==> src/rtl/comm_pkg.sv <==
// rtl/comm_pkg.sv - shared types and constants for the parallel nibble bus master
package comm_pkg;

    localparam int NIBBLE_W       = 4;
    localparam int DEFAULT_ADDR_W = 9;

    typedef enum logic [2:0] {
        IDLE,
        SETUP,
        STROBE,
        HOLD,
        RESP
    } commState_t;

    function automatic int maxCyc(input int a, input int b, input int c);
        int m;
        m = (a > b) ? a : b;
        return (m > c) ? m : c;
    endfunction

endpackage

==> src/rtl/comm_parallel_master_if.sv <==
// rtl/comm_parallel_master_if.sv - host request/response and nibble bus signal bundle
interface comm_parallel_master_if #(
    parameter int ADDR_W = comm_pkg::DEFAULT_ADDR_W
);
    import comm_pkg::*;

    logic                reqValid;
    logic                reqReady;
    logic                reqWrite;
    logic [ADDR_W-1:0]   reqAddr;
    logic [7:0]          reqData;
    logic                rspValid;
    logic                rspReady;
    logic [7:0]          rspData;
    logic [ADDR_W-1:0]   busAddr;
    logic [NIBBLE_W-1:0] busDataOut;
    logic [NIBBLE_W-1:0] busDataIn;
    logic                busWrite;
    logic                busRead;

    modport master (
        input  reqValid, reqWrite, reqAddr, reqData, rspReady, busDataIn,
        output reqReady, rspValid, rspData, busAddr, busDataOut, busWrite, busRead
    );

    modport slave (
        output reqValid, reqWrite, reqAddr, reqData, rspReady, busDataIn,
        input  reqReady, rspValid, rspData, busAddr, busDataOut, busWrite, busRead
    );

endinterface

==> src/rtl/comm_phase_timer.sv <==
// rtl/comm_phase_timer.sv - loadable down-counter signalling the last cycle of a bus phase
module comm_phase_timer #(
    parameter int CNT_W = 2
) (
    input  logic             clk,
    input  logic             rstN,
    input  logic             load,
    input  logic [CNT_W-1:0] loadVal,
    output logic             done
);

    logic [CNT_W-1:0] count;

    always_ff @(posedge clk or negedge rstN) begin
        if (!rstN) begin
            count <= '0;
        end else if (load) begin
            count <= loadVal;
        end else if (count != '0) begin
            count <= count - CNT_W'(1);
        end
    end

    // Loading length-1 makes done high during the final cycle of the phase.
    assign done = (count == '0);

endmodule

==> src/rtl/comm_parallel_master.sv <==
// rtl/comm_parallel_master.sv - byte request to two strobed nibble transfers on the parallel bus
module comm_parallel_master
    import comm_pkg::*;
#(
    parameter int ADDR_W     = DEFAULT_ADDR_W,
    parameter int SETUP_CYC  = 1,
    parameter int STROBE_CYC = 2,
    parameter int HOLD_CYC   = 1
) (
    input  logic                       clk,
    input  logic                       rstN,
    comm_parallel_master_if.master     bus
);

    localparam int CNT_W = $clog2(maxCyc(SETUP_CYC, STROBE_CYC, HOLD_CYC) + 1);
    localparam logic [CNT_W-1:0] SETUP_LD  = CNT_W'(SETUP_CYC - 1);
    localparam logic [CNT_W-1:0] STROBE_LD = CNT_W'(STROBE_CYC - 1);
    localparam logic [CNT_W-1:0] HOLD_LD   = CNT_W'(HOLD_CYC - 1);

    commState_t          state, nextState;
    logic                idx;
    logic                wrLatched;
    logic [NIBBLE_W-1:0] dataHi;
    logic                timerLoad;
    logic [CNT_W-1:0]    timerVal;
    logic                phaseDone;
    logic                accept;

    assign accept = (state == IDLE) && bus.reqValid && bus.reqReady;

    comm_phase_timer #(.CNT_W(CNT_W)) phaseTimer (
        .clk     (clk),
        .rstN    (rstN),
        .load    (timerLoad),
        .loadVal (timerVal),
        .done    (phaseDone)
    );

    always_comb begin
        nextState = state;
        timerLoad = 1'b0;
        timerVal  = '0;
        case (state)
            IDLE: if (accept) begin
                nextState = SETUP;
                timerLoad = 1'b1;
                timerVal  = SETUP_LD;
            end
            SETUP: if (phaseDone) begin
                nextState = STROBE;
                timerLoad = 1'b1;
                timerVal  = STROBE_LD;
            end
            STROBE: if (phaseDone) begin
                nextState = HOLD;
                timerLoad = 1'b1;
                timerVal  = HOLD_LD;
            end
            HOLD: if (phaseDone) begin
                if (!idx) begin
                    nextState = SETUP;
                    timerLoad = 1'b1;
                    timerVal  = SETUP_LD;
                end else begin
                    nextState = RESP;
                end
            end
            RESP: if (bus.rspReady) nextState = IDLE;
            default: nextState = IDLE;
        endcase
    end

    // Every handshake and strobe output is a flop fed from nextState, so it is glitch-free
    // and aligned with the state it belongs to.
    always_ff @(posedge clk or negedge rstN) begin
        if (!rstN) begin
            state          <= IDLE;
            idx            <= 1'b0;
            wrLatched      <= 1'b0;
            dataHi         <= '0;
            bus.reqReady   <= 1'b0;
            bus.rspValid   <= 1'b0;
            bus.rspData    <= '0;
            bus.busAddr    <= '0;
            bus.busDataOut <= '0;
            bus.busWrite   <= 1'b0;
            bus.busRead    <= 1'b0;
        end else begin
            state        <= nextState;
            bus.reqReady <= (nextState == IDLE);
            bus.rspValid <= (nextState == RESP);
            bus.busWrite <= (nextState == STROBE) && wrLatched;
            bus.busRead  <= (nextState == STROBE) && !wrLatched;

            if (accept) begin
                wrLatched      <= bus.reqWrite;
                idx            <= 1'b0;
                dataHi         <= bus.reqWrite ? bus.reqData[7:4] : '0;
                bus.busAddr    <= bus.reqAddr;
                bus.busDataOut <= bus.reqWrite ? bus.reqData[3:0] : '0;
                bus.rspData    <= '0;
            end

            if (state == STROBE && phaseDone && !wrLatched) begin
                if (idx) bus.rspData[7:4] <= bus.busDataIn;
                else     bus.rspData[3:0] <= bus.busDataIn;
            end

            // Address increment wraps naturally at ADDR_W bits.
            if (state == HOLD && phaseDone && !idx) begin
                idx            <= 1'b1;
                bus.busAddr    <= bus.busAddr + ADDR_W'(1);
                bus.busDataOut <= dataHi;
            end
        end
    end

endmodule
==> src/flat_wrapper.sv <==
// flat-port wrapper written by rule: the top's interface ports become plain ports
module comm_parallel_master_flat import comm_pkg::*;
#(
    parameter int ADDR_W     = DEFAULT_ADDR_W,
    parameter int SETUP_CYC  = 1,
    parameter int STROBE_CYC = 2,
    parameter int HOLD_CYC   = 1
)
  (clk, rstN, bus_reqValid, bus_reqWrite, bus_reqAddr, bus_reqData, bus_rspReady, bus_busDataIn, bus_reqReady, bus_rspValid, bus_rspData, bus_busAddr, bus_busDataOut, bus_busWrite, bus_busRead);
  comm_parallel_master_if #(.ADDR_W(ADDR_W)) bus_i ();
  input  logic clk;
  input  logic rstN;
  input wire logic [$bits(bus_i.reqValid)-1:0] bus_reqValid;
  input wire logic [$bits(bus_i.reqWrite)-1:0] bus_reqWrite;
  input wire logic [$bits(bus_i.reqAddr)-1:0] bus_reqAddr;
  input wire logic [$bits(bus_i.reqData)-1:0] bus_reqData;
  input wire logic [$bits(bus_i.rspReady)-1:0] bus_rspReady;
  input wire logic [$bits(bus_i.busDataIn)-1:0] bus_busDataIn;
  output wire logic [$bits(bus_i.reqReady)-1:0] bus_reqReady;
  output wire logic [$bits(bus_i.rspValid)-1:0] bus_rspValid;
  output wire logic [$bits(bus_i.rspData)-1:0] bus_rspData;
  output wire logic [$bits(bus_i.busAddr)-1:0] bus_busAddr;
  output wire logic [$bits(bus_i.busDataOut)-1:0] bus_busDataOut;
  output wire logic [$bits(bus_i.busWrite)-1:0] bus_busWrite;
  output wire logic [$bits(bus_i.busRead)-1:0] bus_busRead;
  assign bus_i.reqValid = bus_reqValid;
  assign bus_i.reqWrite = bus_reqWrite;
  assign bus_i.reqAddr = bus_reqAddr;
  assign bus_i.reqData = bus_reqData;
  assign bus_i.rspReady = bus_rspReady;
  assign bus_i.busDataIn = bus_busDataIn;
  assign bus_reqReady = bus_i.reqReady;
  assign bus_rspValid = bus_i.rspValid;
  assign bus_rspData = bus_i.rspData;
  assign bus_busAddr = bus_i.busAddr;
  assign bus_busDataOut = bus_i.busDataOut;
  assign bus_busWrite = bus_i.busWrite;
  assign bus_busRead = bus_i.busRead;
  comm_parallel_master #(.ADDR_W(ADDR_W), .SETUP_CYC(SETUP_CYC), .STROBE_CYC(STROBE_CYC), .HOLD_CYC(HOLD_CYC)) u_core (.clk(clk), .rstN(rstN), .bus(bus_i));
endmodule
==> config.mk <==
export PLATFORM = asap7
export DESIGN_NAME = comm_parallel_master_flat
export DESIGN_NICKNAME = d
export VERILOG_FILES = /design/src/rtl/comm_pkg.sv /design/src/rtl/comm_parallel_master_if.sv /design/src/rtl/comm_phase_timer.sv /design/src/rtl/comm_parallel_master.sv /design/src/flat_wrapper.sv
export SDC_FILE = /design/constraint.sdc
export NUM_CORES = 1
export LEC_CHECK = 0
export BUFFER_PORTS_ARGS = -buffer_cell BUFx4_ASAP7_75t_R
export CORE_UTILIZATION = 50
export CORNER = WC
export DETAILED_ROUTE_END_ITERATION = 12
export PLACE_DENSITY = 0.81
export SLEW_MARGIN = 15
export SYNTH_ARGS = -nofsm -noshare
export SYNTH_HDL_FRONTEND = slang
export SYNTH_HIERARCHICAL = 1
export SYNTH_MINIMUM_KEEP_SIZE = 0
export SYNTH_SLANG_ARGS = --single-unit
==> constraint.sdc <==
# times in ps, capacitances in fF
create_clock -name clk -period 565 [get_ports clk]
set_input_delay 113 -clock clk [delete_from_list [all_inputs] [get_ports clk]]
set_output_delay 113 -clock clk [all_outputs]
set_load 2 [all_outputs]
==> results of run 1 <==
[layout make-up]
class	instances	area share
clock buffer	7	0.0212
timing repair buffer	52	0.150
tap	52	0.0433
multi-input combinational	96	0.309
tie	36	0.0449
clock inverter	1	0.00208
inverter	40	0.0512
sequential	35	0.379
[layer usage]
metal / up-vias / wire length (um) / GRT usage
M7: - / 0 / 0
M6: 0 / 0 / 0
M5: 0 / 25 / 0.0299
M4: 31 / 50 / 0.0286
M3: 130 / 231 / 0.137
M2: 1020 / 173 / 0.157
M1: 739 / - / -
[synth_stat cells (3+ instances only)]
master and count:
DFFASRHQNx1_ASAP7_75t_R 35, OR3x1_ASAP7_75t_R 4, BUFx3_ASAP7_75t_R 3, BUFx2_ASAP7_75t_R 3, OAI21x1_ASAP7_75t_R 10, AO21x1_ASAP7_75t_R 19, AND3x1_ASAP7_75t_R 11, AO222x2_ASAP7_75t_R 4
BUFx6f_ASAP7_75t_R 3, OA21x2_ASAP7_75t_R 11, AND2x2_ASAP7_75t_R 7, INVx1_ASAP7_75t_R 39, AO32x1_ASAP7_75t_R 4
[flip-flops by register name (all words and copies together), names as in the netlist]
register and cells:
u_core/bus.busWrite 1, u_core/bus.rspValid 1, u_core/bus.rspData 8, u_core/dataHi 4
u_core/state 2, u_core/phaseTimer/count 2, u_core/bus.busAddr 9, u_core/bus.reqReady 1
u_core/bus.busDataOut 4, u_core/idx 1, u_core/bus.busRead 1, u_core/wrLatched 1
[through the flow]
| stage | worst slack [ps] | instance area [um2] | hold slack, ps |
|---|---|---|---|
| 5_1_grt | 104 | 35.1 | 45.3 |
| 2_1_floorplan | 146 | 28.4 | 84.8 |
| 6_report | 111 | 35.1 | 48.8 |
| 3_3_place_gp | 131 | 34.2 | 92.3 |
| 3_5_place_dp | 127 | 34.2 | 96.0 |
| 4_1_cts | 116 | 35.1 | 49.1 |
[power breakdown]
group          internal, mW  switching [mW]  total, mW
Combinational        0.0896          0.0748      0.165
Sequential           0.0923          0.0216      0.114
Clock                0.0181          0.0191     0.0372
Total                 0.200           0.115      0.316
[critical path, delay by kind of cell (launching register included)]
family	cells	cell delay (ps)
AOI/OAI and AO/OA	1	57
buffers and inverters	1	80
DFF	1	149
and+or+nand+nor	2	136
[cells by family after synthesis]
| logic type | count (synthesis) |
|---|---|
| and+or+nand+nor | 39 |
| xor gates and xnor gates | 2 |
| buffers and inverters | 49 |
| other | 3 |
| AOI/OAI and AO/OA | 55 |
| DFF | 35 |
[final timing paths]
kind / to / from / slack [ps]
max in group asynchronous: u_core/dataHi[1] / rstN / 474
worst min register to register: u_core/bus.busRead / u_core/wrLatched / 94
worst max register to register: u_core/bus.busAddr[8] / u_core/state[1] / 111
worst min-delay path: u_core/bus.busAddr[3] / rstN / 49
worst max-delay path: u_core/bus.busAddr[8] / u_core/state[1] / 111
min in group clk: u_core/bus.rspData[7] / bus_busDataIn[3] / 71
==> metrics.json, run 1 <==
{
  "die_width_um": 9.34,
  "hold_path_class": "in2async",
  "synth_cell_type_count": 35,
  "seq_area_um2": 13.3,
  "hold_viol_final": 0,
  "vias": 1920,
  "static-leakage-power_nw": 349,
  "cp-end-kind": "flop",
  "crit_required_ps": 614,
  "post_synth_instance_area_um2": 26.9,
  "clkTransAtPathRegs_ps": 50,
  "clkLatencyLatePin_ps": 78,
  "drv_slew": 0,
  "layout-drive-gt1-share": 0.367,
  "powerDensity_mw_per_mm2": 9010,
  "fp.coreArea_um2": 51.2,
  "ys_warnings": 34,
  "clk_path_buf_depth": 2,
  "totalPowerFinal_mw": 0.316,
  "post_synth_fa_ha_maj_area_fraction": 0,
  "dieArea_um2": 87.2,
  "drt-wirelength-per-cell_um": 1.51,
  "ys_async_sr_fraction": 1.00,
  "synth.ff_latch_count": 35,
  "post_synth.cell_area_avg_um2": 0.147,
  "num_antenna_cells": 0,
  "final_instance_count_excl_fillers": 319,
  "max_freq_mhz": 2200,
  "ys_dominant_reg_cell": "DFFASRHQNx1_ASAP7_75t_R",
  "reg2regPathDepth": 4,
  "min_period_over_period": 0.804,
  "nets": 292,
  "detail_route.drc_violations": 0,
  "peakVddDrop_mv": 2.03,
  "row_count": 26,
  "cts_hold_buf": 0,
  "finalWorstPathRequiredPeriod_ps": 454,
  "crit_path_top_delay_cell": "DFFASRHQNx1_ASAP7_75t_R",
  "criticalPathCategory": "reg2reg",
  "synth_comb_area_leader": "compound AO/OA/AOI/OAI gates",
  "cts-root-buf": "BUFx2_ASAP7_75t_R",
  "setup-violations-final": 0,
  "layout_commonest_cell": "BUFx4_ASAP7_75t_R",
  "routabilityCongestion": 0.546,
  "post_synth_inst_count": 183,
  "drv.max_cap_violation_count": 0,
  "synth-seq-area-share": 0.492,
  "filler_cells": 271,
  "first_global_vias": 1817,
  "grt_pass1_wl_um": 805,
  "synth_largest_type_area_fraction": 0.492,
  "initial_utilization": 0.526,
  "tritoncts": "done",
  "tightestPinTransition_ps": 136,
  "tns_ps": 0,
  "numPlacedInstances": 311,
  "launching_element_type_of_the_critical_path": "flop",
  "largest_fanout_on_the_critical_path": 12,
  "number_of_antenna_violating_nets_in_the_routed_design": 0,
  "synth_simple_gate_area_share": 0.160,
  "global_route.overflow_total": 0,
  "grt.total_usage": 0.0716,
  "maximum_number_of_pins_on_one_net_before_global_route_repair": 36,
  "synth_compound_gate_area_share": 0.230,
  "status": "complete, no violations",
  "utilization": 0.685,
  "worstPathArrival_ps": 503,
  "post_synth_xor_area_fraction": 0.0124,
  "clock_sink_count": 35,
  "leading_cell_types_in_the_layout_fill_and_taps_excluded": "BUFx4_ASAP7_75t_R, INVx1_ASAP7_75t_R, DFFASRHQNx1_ASAP7_75t_R, TIEHIx1_ASAP7_75t_R, AO21x1_ASAP7_75t_R",
  "die_height_um": 9.34,
  "cts_made_buffers": 5,
  "ioPinCount": 51,
  "max-slew-margin-rel": 0.575,
  "multi_input_area_um2": 10.8,
  "drt-vias-per-instance": 6.02,
  "synth.area.top_cells": "DFFASRHQNx1_ASAP7_75t_R, INVx1_ASAP7_75t_R, AO21x1_ASAP7_75t_R, OAI21x1_ASAP7_75t_R, OA21x2_ASAP7_75t_R",
  "cts_post_setup_buffers_inserted": 0,
  "critical_path_cell_sequence": "AND4x2 -> BUFx2 -> AO32x1 -> OR2x2",
  "area_delta_synth_final_pct": 30.1,
  "drtIter0Drc": 41,
  "timing.clock.skew_ps": 8.70,
  "port-buffer-count": 50,
  "number_of_iterations_in_the_first_detailed_routing_pass": 4,
  "rsz0062_at_grt": "no",
  "synth_largest_area_cell": "DFFASRHQNx1_ASAP7_75t_R",
  "crit_path_max_cell_delay_ps": 149,
  "cts_resized": 0,
  "routed_wl_um": 481,
  "dpl.hpwl_um": 374,
  "clock_tree.htree_level_count": 2
}
Power figures use the tool's default switching activity.
==> run 2, diff against run 1 <==
- clock period: 565 -> 430 ps (I/O delays scaled with it)
==> metrics.json, run 2 (synthesis gave the netlist of run 1 again) <==
{
  "setup-violations-final": {"value": 0, "change": "unchanged"},
  "powerDensity": {"value": 11800, "unit": "mW/mm2", "change": "+31%"},
  "cts-root-buf": "BUFx2_ASAP7_75t_R",
  "rr_endpoint": "u_core/bus.busAddr[6]",
  "largest_register_ff_count": {"value": 9, "change": "unchanged"},
  "timing.hold.ws": {"value": 19.9, "unit": "ps", "change": "-29.0 ps"},
  "fp.coreArea": {"value": 51.2, "unit": "um2", "change": "unchanged"},
  "tightestPinTransition": {"value": 129, "unit": "ps", "change": "-6.54 ps"},
  "clkTransAtPathRegs": {"value": 50, "unit": "ps", "change": "about the same"},
  "largest_fanout_on_the_critical_path": {"value": 13, "change": "+1"},
  "final_instance_area": {"value": 35.6, "unit": "um2", "change": "+1.5%"},
  "cp-end-kind": "flop",
  "drv.max_cap_violation_count": {"value": 0, "change": "unchanged"},
  "post-route-worst-setup-slack": {"value": 14.8, "unit": "ps", "change": "-95.9 ps"},
  "num_antenna_cells": {"value": 0, "change": "unchanged"},
  "layout-drive-gt1-share": {"value": 0.383, "change": "+0.0162"},
  "clock_sink_count": {"value": 35, "change": "unchanged"},
  "numPlacedInstances": {"value": 318, "change": "+2.3%"},
  "row_count": {"value": 26, "change": "unchanged"},
  "drtIter0Drc": {"value": 50, "change": "+22%"},
  "number_of_antenna_violating_nets_in_the_routed_design": {"value": 0, "change": "unchanged"},
  "max-slew-margin-rel": {"value": 0.595, "change": "+0.0204"},
  "die_height": {"value": 9.34, "unit": "um", "change": "unchanged"},
  "launching_element_type_of_the_critical_path": "flop",
  "detail_route.drc_violations": {"value": 0, "change": "unchanged"},
  "finalWorstPathRequiredPeriod": {"value": 415, "unit": "ps", "change": "-39.1 ps"},
  "cts_made_buffers": {"value": 5, "change": "unchanged"},
  "criticalPathCategory": "reg2reg",
  "area_delta_synth_final_pct": 32.0,
  "drt-vias-per-instance": {"value": 6.15, "change": "+2.2%"},
  "dieArea": {"value": 87.2, "unit": "um2", "change": "unchanged"},
  "top_regs": "u_core/bus.busAddr: 9 flops, u_core/bus.rspData: 8 flops",
  "first_global_vias": {"value": 1894, "change": "+4.2%"},
  "final_instance_count_excl_fillers": {"value": 326, "change": "+2.2%"},
  "static-leakage-power": {"value": 358, "unit": "nW", "change": "+2.6%"},
  "ioPinCount": {"value": 51, "change": "unchanged"},
  "die_width": {"value": 9.34, "unit": "um", "change": "unchanged"},
  "crit_required": {"value": 475, "unit": "ps", "change": "-139 ps"},
  "routed_wl": {"value": 511, "unit": "um", "change": "+6.2%"},
  "placed_cell_area": {"value": 34.8, "unit": "um2", "change": "+1.5%"},
  "port-buffer-count": {"value": 50, "change": "unchanged"},
  "reg2reg_slack": {"value": 15, "unit": "ps", "change": "-96 ps"},
  "maximum_number_of_pins_on_one_net_before_global_route_repair": {"value": 36, "change": "unchanged"},
  "vias": {"value": 2006, "change": "+4.5%"},
  "cts_post_setup_buffers_inserted": {"value": 0, "change": "unchanged"},
  "clk_path_buf_depth": {"value": 2, "change": "unchanged"},
  "global_route.overflow_total": {"value": 0, "change": "unchanged"},
  "timing.rr.start": "u_core/state[0]",
  "status": "complete, no violations",
  "grt.total_usage": {"value": 0.0748, "change": "+0.00315"},
  "reg2regPathDepth": {"value": 5, "change": "+1"},
  "min_period_over_period": {"value": 0.966, "change": "+0.162"},
  "peakVddDrop": {"value": 2.79, "unit": "mV", "change": "+38%"},
  "cts_resized": {"value": 0, "change": "unchanged"},
  "clkLatencyLatePin": {"value": 78, "unit": "ps", "change": "about the same"},
  "rsz0062_at_grt": "no",
  "timing.critical_path.from": "u_core/state[0]",
  "leading_cell_types_in_the_layout_fill_and_taps_excluded": "BUFx4_ASAP7_75t_R, INVx1_ASAP7_75t_R, DFFASRHQNx1_ASAP7_75t_R, TIEHIx1_ASAP7_75t_R, AO21x1_ASAP7_75t_R",
  "routabilityCongestion": {"value": 0.545, "change": "-0.15%"},
  "hold_path_class": "in2async",
  "initial_utilization": {"value": 0.526, "change": "unchanged"},
  "timing.clock.skew": {"value": 7.77, "unit": "ps", "change": "-0.929 ps"},
  "tns": {"value": 0, "unit": "ps", "change": "unchanged"},
  "largest-register": "u_core/bus.busAddr",
  "drt-wirelength-per-cell": {"value": 1.57, "unit": "um", "change": "+4.0%"},
  "cts_hold_buf": {"value": 0, "change": "unchanged"},
  "totalPowerFinal": {"value": 0.422, "unit": "mW", "change": "+33%"},
  "drv_slew": {"value": 0, "change": "unchanged"},
  "tritoncts": "done",
  "max_freq": {"value": 2410, "unit": "MHz", "change": "+9.4%"},
  "worstPathArrival": {"value": 460, "unit": "ps", "change": "-43 ps"},
  "number_of_iterations_in_the_first_detailed_routing_pass": {"value": 4, "change": "unchanged"},
  "layout_commonest_cell": "BUFx4_ASAP7_75t_R",
  "critPathCapture": "u_core/bus.busAddr[6]",
  "grt_pass1_wl": {"value": 836, "unit": "um", "change": "+3.9%"},
  "hold_viol_final": {"value": 0, "change": "unchanged"},
  "clock_tree.htree_level_count": {"value": 2, "change": "unchanged"},
  "utilization": {"value": 0.695, "change": "+0.0103"},
  "dpl.hpwl": {"value": 396, "unit": "um", "change": "+5.9%"},
  "nets": {"value": 299, "change": "+2.4%"},
  "post-place-ws": {"value": 22.7, "unit": "ps", "change": "-105 ps"}
}
[run 2: cell count changes in the layout (fill, tap and decap cells not counted)]
cell | previous run | this run
BUFx2_ASAP7_75t_R | 7 | 13
BUFx3_ASAP7_75t_R | 0 | 1
[run 2: worst min-delay path by stage]
| stage | end | cells after the start |
|---|---|---|
| after floorplan | u_core/bus.busAddr[0] | 0 |
| after global placement | u_core/bus.busRead | 1 |
| after detailed placement | u_core/bus.busRead | 1 |
| after CTS | u_core/dataHi[2] | 1 |
| after global routing | u_core/bus.busAddr[5] | 1 |
| final | u_core/bus.busAddr[5] | 1 |
[run 2: power breakdown]
| group | total, mW | switching (mW) | internal [mW] | leakage [nW] |
|---|---|---|---|---|
| Combinational | 0.228 | 0.105 | 0.122 | 265 |
| Sequential | 0.145 | 0.0241 | 0.121 | 79.2 |
| Clock | 0.0484 | 0.0246 | 0.0238 | 13.3 |
[run 2: routing by layer]
metal,wire length [um],part of all wire,vias up,track usage
M7,0,0,-,0
M6,0,0,0,0
M5,28,0.055,0,0.0328
M4,60,0.12,35,0.0352
M3,248,0.49,127,0.149
M2,173,0.34,1090,0.151
M1,-,-,754,-
[run 2: area by class of cell]
class                           instances  area [um2]
Clock buffer                            7       0.744
Clock inverter                          1      0.0729
Fill cell                             277        15.6
Inverter                               40        1.79
Multi-Input combinational cell         96        10.8
Sequential cell                        35        13.3
Tap cell                               52        1.52
Tie cell                               36        1.57
Timing Repair Buffer                   59        5.77
[run 2: critical path, cell delays in order, from the launching register on]
cell	delay [ps]
DFFASRHQNx1_ASAP7_75t_R	112
INVx1_ASAP7_75t_R	49
AND5x2_ASAP7_75t_R	98
NOR2x2_ASAP7_75t_R	54
AO21x1_ASAP7_75t_R	46
AOI221x1_ASAP7_75t_R	22
